## src/rtl/prime_check.sv

```systemverilog
// Trial-division primality tester driving an external modulo unit.
// Divisors are 2 then odd values while d*d <= n.
module prime_check #(
  parameter int WIDTH = 16
) (
  input  logic             clk,
  input  logic             rst,
  input  logic             go,
  input  logic [WIDTH-1:0] n,
  output logic             ready,
  output logic             is_prime,
  output logic             error,
  output logic [WIDTH-1:0] ops,
  output logic             mod_go,
  output logic [WIDTH-1:0] mod_a,
  output logic [WIDTH-1:0] mod_b,
  input  logic             mod_ready,
  input  logic             mod_error,
  input  logic [WIDTH-1:0] mod_res
);

  localparam int SW = 2 * WIDTH;

  typedef enum logic [1:0] {
    IDLE,
    CHECK,
    ISSUE,
    WAIT
  } state_t;

  state_t           state, state_d;
  logic             go_q, go_edge;
  logic             first_q, first_d;
  logic             prime_d, error_d;
  logic [WIDTH-1:0] n_q, n_d;
  logic [WIDTH-1:0] d_q, d_d;
  logic [WIDTH-1:0] ops_d;
  logic [WIDTH-1:0] mod_a_d, mod_b_d;
  logic [SW-1:0]    sq_q, sq_d;
  logic [SW-1:0]    n_wide, step;

  assign go_edge = go & ~go_q;
  assign n_wide  = {{WIDTH{1'b0}}, n_q};
  // (d+2)^2 - d^2 = 4d + 4
  assign step    = ({{WIDTH{1'b0}}, d_q} << 2) + SW'(4);

  always_comb begin
    state_d = state;
    first_d = 1'b0;
    prime_d = is_prime;
    error_d = error;
    n_d     = n_q;
    d_d     = d_q;
    sq_d    = sq_q;
    ops_d   = ops;
    mod_a_d = mod_a;
    mod_b_d = mod_b;
    unique case (state)
      IDLE: begin
        if (go_edge) begin
          n_d     = n;
          d_d     = WIDTH'(2);
          sq_d    = SW'(4);
          ops_d   = '0;
          error_d = 1'b0;
          state_d = CHECK;
        end
      end
      CHECK: begin
        if (n_q < WIDTH'(2)) begin
          prime_d = 1'b0;
          state_d = IDLE;
        end else if (sq_q > n_wide) begin
          prime_d = 1'b1;
          state_d = IDLE;
        end else begin
          mod_a_d = n_q;
          mod_b_d = d_q;
          state_d = ISSUE;
        end
      end
      ISSUE: begin
        if (!(&ops)) begin
          ops_d = ops + WIDTH'(1);
        end
        first_d = 1'b1;
        state_d = WAIT;
      end
      WAIT: begin
        // first cycle may still see the previous op's ready
        if (first_q || !mod_ready) begin
          state_d = WAIT;
        end else if (mod_error) begin
          error_d = 1'b1;
          prime_d = 1'b0;
          state_d = IDLE;
        end else if (mod_res == '0) begin
          prime_d = 1'b0;
          state_d = IDLE;
        end else begin
          if (d_q == WIDTH'(2)) begin
            d_d  = WIDTH'(3);
            sq_d = SW'(9);
          end else begin
            d_d  = d_q + WIDTH'(2);
            sq_d = sq_q + step;
          end
          state_d = CHECK;
        end
      end
      default: state_d = IDLE;
    endcase
  end

  always_ff @(posedge clk) begin
    if (rst) begin
      state    <= IDLE;
      go_q     <= 1'b0;
      first_q  <= 1'b0;
      ready    <= 1'b1;
      is_prime <= 1'b0;
      error    <= 1'b0;
      ops      <= '0;
      mod_go   <= 1'b0;
      mod_a    <= '0;
      mod_b    <= '0;
      n_q      <= '0;
      d_q      <= '0;
      sq_q     <= '0;
    end else begin
      state    <= state_d;
      go_q     <= go;
      first_q  <= first_d;
      ready    <= (state_d == IDLE);
      is_prime <= prime_d;
      error    <= error_d;
      ops      <= ops_d;
      mod_go   <= (state_d == ISSUE);
      mod_a    <= mod_a_d;
      mod_b    <= mod_b_d;
      n_q      <= n_d;
      d_q      <= d_d;
      sq_q     <= sq_d;
    end
  end

endmodule

```

## config.mk

```make
export PLATFORM = ihp-sg13g2
export DESIGN_NAME = prime_check
export DESIGN_NICKNAME = d
export VERILOG_FILES = /design/src/rtl/prime_check.sv
export SDC_FILE = /design/constraint.sdc
export NUM_CORES = 1
export LEC_CHECK = 0
export ABC_AREA = 1
export BUFFER_PORTS_ARGS = -buffer_cell sg13g2_buf_4
export CORE_ASPECT_RATIO = 0.75
export CORE_MARGIN = 20
export CORE_UTILIZATION = 30
export DETAILED_ROUTE_END_ITERATION = 10
export HOLD_SLACK_MARGIN = 0.03
export PLACE_DENSITY = 0.44
export RECOVER_POWER = 25
export SYNTH_ARGS = -nofsm -noshare
export SYNTH_HDL_FRONTEND = slang
export SYNTH_SLANG_ARGS = --single-unit
```

## constraint.sdc

```tcl
create_clock -name clk -period 5.5 [get_ports clk]
set_input_delay 1.1 -clock clk [delete_from_list [all_inputs] [get_ports clk]]
set_output_delay 1.1 -clock clk [all_outputs]
set_load 0.02 [all_outputs]
```

==> Word-level counts from Yosys, hierarchy flattened <==
Cells that the tools add are included.
{ "word_totals": {"input_bits": 37, "reg_bits": 120, "wordCells": 84} }
{ "op_classes": {"order_cmp": 2, "reduce_logical": 15, "n_addsub": 4, "bitwise": 4, "eq_ne": 13, "muxes": 33} }
{ "op_table": {"columns": ["op", "count"], "rows": [
  ["32-bit two-way mux", 5],
  ["16-bit two-way mux", 7],
  ["16-bit one-hot mux with 2 select lines", 2],
  ["32-bit one-hot mux with 2 select lines", 1],
  ["32-bit by 19-bit adder with 32-bit output", 1],
  ["32-bit by 16-bit > comparator with 1-bit output", 1],
  ["18-bit by 3-bit adder with 19-bit output (second input constant)", 1],
  ["16-bit by 1-bit adder with 16-bit output (second input constant)", 1],
  ["16-bit by 2-bit adder with 16-bit output (second input constant)", 1],
  ["16-bit by 2-bit == test with 1-bit output (second input constant)", 1],
  ["16-bit logical NOT", 1],
  ["16-bit by 2-bit < comparator with 1-bit output (second input constant)", 1],
  ["16-bit AND reduction", 1],
  ["2-bit != test (second input constant)", 6],
  ["1-bit two-way mux", 11],
  ["2-bit two-way mux", 4],
  ["2-bit one-hot mux with 4 select lines", 1],
  ["4-bit AND reduction", 2],
  ["2-bit == test (second input constant)", 3],
  ["3-bit != test (second input constant)", 2],
  ["3-bit AND reduction", 2],
  ["2-bit nonzero test", 3],
  ["5-bit AND reduction", 1],
  ["2-bit logical NOT", 2],
  ["7 further kinds", 10]
]} }

==> Depth between registers and ports, before layout <==
Gate-level depths: netlist of run 1.
{ "logic_depth": {"ltp_word": 7, "depth_mapped": 27} }

==> Least setup slack after synthesis of run 1 <==
OpenSTA, ideal clock, no wires.
{ "synth_timing": {"kind": "input to register", "start": "in go", "end": "reg d_q[11]", "stages": 13, "path_slack_ns": 3.066, "arrival_time_ns": 2.304, "t_required_ns": 5.370, "setup_ns": 0.130, "n_path_buf": 1, "path_cell_list": "inv_1 > nor4_1 > inv_1 > o21ai_1 > nand2_1 > buf_1 > nor3_1 > nand2_1 > nor2_1 > nand2_1 > nor3_1 > nor2_1 > nor3_1"} }
{ "synth_between": {"elab_chain_len": 3} }
{ "synth_rtl": {"columns": ["item", "line_no", "rtl"], "rows": [
  ["from (decl)", "8", "input logic go,"],
  ["1-bit bitwise AND", "42", "assign go_edge = go & ~go_q;"],
  ["2-bit != test (no source line)", null, null],
  ["5-bit AND reduction (no source line)", null, null],
  ["to (signal assigned)", "128", "d_q <= '0;"],
  ["to (signal assigned)", "142", "d_q <= d_d;"],
  ["to (decl)", "36", "logic [WIDTH-1:0] d_q, d_d;"]
]} }
Every way passes these cells.
A chain may end at the register's enable or synchronous reset.

==> Worst setup path after layout of run 1 <==
{ "layout_timing": {"start": "in go", "end": "reg sq_q[31]"} }
{ "layout_between": {"elab_chain_len": 3} }
{ "layout_rtl": {"columns": ["item", "line_no", "rtl"], "rows": [
  ["1-bit bitwise AND", "42", null],
  ["2-bit != test (no source line)", null, null],
  ["5-bit AND reduction (no source line)", null, null],
  ["to (signal assigned)", "143", "sq_q <= sq_d;"],
  ["to (decl)", "39", "logic [SW-1:0] sq_q, sq_d;"]
]} }
Every way passes these cells.

==> metrics.txt, run 1 <==
status finished with violations; violated checks max-fanout violations; routed via count 5942; Area growth syn-to-layout 28.49%; Max Fanout on Critical Path 8; kind of critical path input port to flop; Multi-input gate area 5158 um^2; clock latency on the worst-skew pair 0.37 ns; Worst Hold Depth 2; synthesized area 11970 um^2; setup TNS 0 ns; Worst Max-Slew Pin Slew 0.3266 ns; cell count after synthesis 848; initial DRC count 178; Ant. Diodes 0; Fill cells 2568; hold_buf cts 0; Fmax 360.9 MHz; max-cap violations 0; initial antenna violation count 0; Synth area leaders dfrbpq_1 48%, a21oi_1 8.0%, o21ai_1 6.2%, inv_1 5.8%, nand2_1 5.8%; Crit. End Element flop; first-pass GRT wire length 40670 um; Worst R2R End ops[11]; GPL Wtd Cong 0.4689; Yosys top cell by area dfrbpq_1; slew margin rel. 0.8697; Clock Root Buffer buf_8; clk sinks 118; placed insts 1058; Max Slew Vio Count 0; CTS tree built; reg2reg start ops[0]; max-fanout violation count 1; Cell Pwr Density 184.6 nW/um^2; pin count of the biggest net entering global routing 17; Post-DP HPWL 20600 um; hold crit path type flop to flop; tap cell count 0; most frequent cells in the layout 137 x inv_1, 118 x dfrbpq_1, 118 x tiehi, 106 x a21oi_1, 95 x nand2_1; total CTS buffers 49; post-placement setup slack 2.451 ns; fin util 0.3925; Hold Path End mod_a[6]; Post-Layout Cell Count 1117; htree depth 5; Peak VDD IR 0.003802 V; DRC viols 0; WHS 0.2797 ns; Longest Clk Path Bufs 3; Worst setup SP type input port; Die Width 270.7 um; Data arrival, critical path 3.02 ns; commonest non-fill, non-tap cell in the layout inv_1; Post-CTS Setup Bufs 0; nets 1146; remaining global-route overflow 0; Static Leak 1552 nW; final hold violations 0; io pins 89; endpoints failing setup 0; Min Clock Period, post-route 2.771 ns; Worst Skew 0.005660 ns; core area 39190 um^2; RSZ-0062 raised after global routing false; Rows 45; Antenna Nets Post-Route 0; Yosys Warn Count 1; Routed WL 26110 um; Die ar. 57660 um^2; period utilisation layout 0.5039; global-route usage over all layers 0.06108; WP data required 5.75 ns; number of buffers added on ports 88; post_cts resized 0; Yosys cell types 33; Register-to-Register Setup Slack 3.10 ns; Seq/Total Area, Yosys 0.4828; DIE HEIGHT 213.0 um; Detailed Routing Iterations Pass 1 4; Final Worst Setup Slack 2.729 ns; syn_area_per_cell 14.12 um^2; FF/Latch Area 5781 um^2; vias in the first global route 6401; share of the synthesized area in the top cell type 0.4828; Seq cells post-synth 118; Clock transition at path regs 0.02 ns; hold path start mod_a[6]; ratio of cells with drive above 1 in the final layout 0.1271; Starting Density 0.3055; DR vias/cell 5.320; wire length per cell 23.38 um; R2R cell count 26
==> layer usage <==
metal / wire length, um / track usage
Metal4: 129 / 0
Metal5: 0 / 0
Metal3: 13160 / 0.1168
Metal2: 12820 / 0.1281
==> critical path: stages <==
cell	delay, ns
dlygate4sd2_1	0.17
inv_1	0.04
nor4_1	0.16
inv_1	0.23
o21ai_1	0.10
nand2_1	0.26
inv_1	0.17
buf_1	0.20
nand3_1	0.18
nor2b_2	0.14
nand3_1	0.12
nand2_1	0.06
nand2_2	0.05
nor2b_2	0.04
==> synth_stat cells, drive strengths merged <==
cell type / number
and2: 3
nor2b: 20
a21o: 6
a221oi: 2
inv: 133
dfrbpq: 118
buf: 32
and3: 1
nor2: 85
nand4: 8
nor4: 17
xnor2: 13
nand2b: 12
nand3: 34
nor3: 35
tiehi: 1
a22oi: 10
xor2: 15
a21oi: 107
nand3b: 1
or2: 1
o21ai: 82
nand2: 112
==> stage by stage <==
stage	total power, mW	area [um^2]
after floorplan	1.517	12820
after global placement	1.668	14080
after detailed placement	1.667	14080
after CTS	2.899	15640
final	2.840	15380
after global routing	2.957	15380
==> worst max-delay path by stage <==
stage,from,endpoint,depth (start not counted)
after global placement,go,sq_q[31],14
after CTS,go,sq_q[31],14
after global routing,go,d_q[11],13
after floorplan,go,d_q[11],13
after detailed placement,go,sq_q[28],14
final,go,sq_q[31],14
==> sequential cells by signal, summed over array words and instances (netlist names), 2 cells and up <==
name / flops
n_q: 16
mod_a: 16
state: 2
mod_b: 16
ops: 16
sq_q: 30
d_q: 16
==> cell type report <==
cell class              instances  share of cell area
tie cells                     118             0.05567
inverters                     133             0.04800
multi-input cells             564              0.3353
clock buffers                  49             0.09777
flip-flops and latches        118              0.3758
clock inverters                10            0.003538
repair buffers                125             0.08397
==> kinds of logic (layout without fill, tap and decap cells) <==
family / after synthesis / count (layout) / synth area share
buffers and inverters: 165 / 317 / 0.08577
AOI/OAI and AO/OA: 207 / 207 / 0.1615
and+or+nand+nor: 329 / 329 / 0.2353
xor gates and xnor gates: 28 / 28 / 0.03395
other: 1 / 118 / 0.0006062
DFF: 118 / 118 / 0.4828
==> report_power, final <==
part           switching, mW  internal, mW
registers             0.0353          1.28
clock network          0.356         0.866
logic                  0.204         0.100
No activity file was read; power rests on OpenSTA's default activity.
==> inputs of run 2 (changes only) <==
- ABC_AREA: 1 -> 0
- PLACE_DENSITY: 0.44 -> 0.45
- clock period: 5.5 -> 2.5 ns (I/O delays scaled with it)
==> metrics.txt, run 2 <==
status finished with violations (unchanged); violated checks max-fanout violations (unchanged); max-fanout violation count 1 (unchanged); Static Leak 1650 nW (was 1552 nW); remaining global-route overflow 0 (unchanged); reg2reg start sq_q[8] (was ops[0]); clk sinks 118 (unchanged); Metal3 Routed Length 14600 um (was 13160 um); Metal2 GRT Util 0.1342 (was 0.1281); nets 1171 (was 1146); GPL Wtd Cong 0.5444 (was 0.4689); Worst Max-Slew Pin Slew 0.4453 ns (was 0.3266 ns); Fmax 471.2 MHz; Yosys cell types 35 (was 33); sw frac 0.1847 (was 0.2095); final hold violations 0 (unchanged); WL Metal4 218 um (was 129 um); hold crit path type flop to flop (unchanged); cell count after synthesis 877 (was 848); endpoints failing setup 0 (unchanged); synthesized area 12900 um^2 (was 11970 um^2); routing usage on Metal3 0.1196 (was 0.1168); Clk pwr share 0.468 (was 0.431); Internal Power 4.691 mW (was 2.243 mW); gr busiest metal Metal2 (unchanged); Clock Root Buffer buf_8 (unchanged); setup TNS 0 ns (unchanged); Post-Layout Cell Count 1142 (was 1117); Synth area leaders dfrbpq_1 45%, nand2_1 6.5%, a21oi_1 5.9%, nor2_1 5.0%, o21ai_1 4.1% (was dfrbpq_1 48%, a21oi_1 8.0%, o21ai_1 6.2%, inv_1 5.8%, nand2_1 5.8%); wire length per cell 25.01 um (was 23.38 um); RSZ-0062 raised after global routing false (unchanged); DR vias/cell 5.564 (was 5.320); Ant. Diodes 0 (unchanged); post_cts resized 0 (unchanged); ys flop type dfrbpq_1 (unchanged); io pins 89 (unchanged); initial DRC count 193 (was 178); Metal4 Track Usage GR 0 (unchanged); Rows 46 (was 45); DRC viols 0 (unchanged); period utilisation layout 0.8490; hold_buf cts 0 (unchanged); Yosys Warn Count 1 (unchanged); pin count of the biggest net entering global routing 17 (unchanged); Peak VDD IR 0.005618 V (was 0.003802 V); total CTS buffers 49 (unchanged); first-pass GRT wire length 45320 um (was 40670 um); clock latency on the worst-skew pair 0.38 ns (was 0.37 ns); Seq/Total Area, Yosys 0.4482 (was 0.4828); htree depth 5 (unchanged); sw power 1.063 mW (was 0.5949 mW); crit path launch sq_q[8] (was go); Die Width 279.4 um (was 270.7 um); placed insts 1083 (was 1058); global-route usage over all layers 0.06324 (was 0.06108); WP data required 2.73 ns (was 5.75 ns); Max Fanout on Critical Path 8 (unchanged); Detailed Routing Iterations Pass 1 5 (was 4); most frequent cell after synthesis dfrbpq_1 (was inv_1); vias in the first global route 6888 (was 6401); Antenna Nets Post-Route 0 (unchanged); max-cap violations 0 (unchanged); core area 41560 um^2 (was 39190 um^2); Yosys top cell by area dfrbpq_1 (unchanged); fin util 0.3902 (was 0.3925); kind of critical path flop to flop (was input port to flop); Longest Clk Path Bufs 3 (unchanged); Worst Skew 0.02214 ns (was 0.005660 ns); WHS 0.2808 ns (was 0.2797 ns); Starting Density 0.3103 (was 0.3055); ratio of cells with drive above 1 in the final layout 0.09895 (was 0.1271); Routed Metal2 length 13690 um (was 12820 um); Fill cells 2711 (was 2568); Worst setup SP type flop (was input port); Max Slew Vio Count 0 (unchanged); synth cell count leaders 118 x dfrbpq_1, 116 x nand2_1, 89 x nor2_1, 84 x a21oi_1, 58 x o21ai_1 (was 127 x inv_1, 118 x dfrbpq_1, 106 x a21oi_1, 95 x nand2_1, 82 x o21ai_1); hold path start error (was mod_a[6]); tap cell count 0 (unchanged); Seq cells post-synth 118 (unchanged); number of flip-flops in the largest register 30 (unchanged); DIE HEIGHT 219.6 um (was 213.0 um); number of buffers added on ports 88 (unchanged); Area growth syn-to-layout 25.73% (was 28.49%); largest reg by FF count sq_q (unchanged); Min Clock Period, post-route 2.122 ns; Post-CTS Setup Bufs 0 (unchanged); routed via count 6354 (was 5942); CTS tree built (unchanged); Die ar. 61360 um^2 (was 57660 um^2); Cell Pwr Density 354.9 nW/um^2 (was 184.6 nW/um^2); Routed WL 28560 um (was 26110 um); slew margin rel. 0.8224 (was 0.8697); Crit. End Element flop (unchanged); share of the synthesized area in the top cell type 0.4482 (was 0.4828); Post-DP HPWL 22430 um (was 20600 um); most frequent cells in the layout 118 x dfrbpq_1, 118 x tiehi, 116 x nand2_1, 112 x buf_1, 89 x nor2_1 (was 137 x inv_1, 118 x dfrbpq_1, 118 x tiehi, 106 x a21oi_1, 95 x nand2_1); Data arrival, critical path 2.35 ns (was 3.02 ns); syn_area_per_cell 14.71 um^2 (was 14.12 um^2); Comb pwr share 0.069 (was 0.107); sequential share of power 0.462 (about the same); Clock transition at path regs 0.02 ns (about the same); initial antenna violation count 0 (unchanged)
## run 2: kinds of logic after synthesis
group | Yosys count | share of synthesized area
compound gates | 178 | 0.1340
xor+xnor | 54 | 0.06077
buf+inv | 111 | 0.07020
flops | 118 | 0.4482
mux | 3 | 0.004220
other cells | 1 | 0.0005627
simple gates | 412 | 0.2821
## run 2: worst max-delay path, cell delays in order (launching register included)
cell      delay [ns]
dfrbpq_1        0.25
buf_1           0.18
nand2b_1        0.13
nand4_1         0.13
nor4_1          0.15
nand4_1         0.15
o21ai_1         0.07
a21oi_1         0.11
nor3_1          0.17
buf_4           0.18
buf_1           0.12
buf_1           0.16
nand2_1         0.09
a21oi_1         0.09
## run 2: path summary, 6_finish.rpt
check	end	slack [ns]	depth (start not counted)
max reg2reg	mod_b[13]	0.38	13
min reg2reg	error	0.28	2
min	error	0.28	2
max	mod_b[13]	0.38	13
## run 2: final cells by class
type / instances / area, um^2 / share of cell area
Timing Repair Buffer: 169 / 1635 / 0.1008
Multi-Input combinational cell: 647 / 6205 / 0.3826
Inverter: 31 / 181.4 / 0.01119
Sequential cell: 118 / 5781 / 0.3565
Tie cell: 118 / 856.4 / 0.05281
Clock buffer: 49 / 1504 / 0.09275
Clock inverter: 10 / 54.43 / 0.003356
## run 2: routing by layer
layer   vias to the layer above  part of all wire
Metal3                       50              0.51
Metal1                     3469                 -
Metal4                        5            0.0076
Metal2                     2830              0.48
Metal5                        -            0.0018
## run 2: per-stage QoR
step | total power, mW | setup WS [ns] | instance area, um^2
6_report | 5.756 | 0.3776 | 16220
5_1_grt | 5.963 | 0.1023 | 16220
4_1_cts | 5.810 | 0.3659 | 16460
3_3_place_gp | 3.093 | 0.3217 | 14910
3_5_place_dp | 3.092 | 0.2865 | 14910
2_1_floorplan | 2.944 | 0.4617 | 13750
## run 2: power by group through the flow
stage / Clock, mW / Sequential (mW) / Combinational, mW
final: 2.70 / 2.66 / 0.399
after global routing: 2.85 / 2.67 / 0.451
after CTS: 2.74 / 2.66 / 0.411
after detailed placement: 0 / 2.68 / 0.410
after global placement: 0 / 2.68 / 0.410
after floorplan: 0 / 2.67 / 0.270
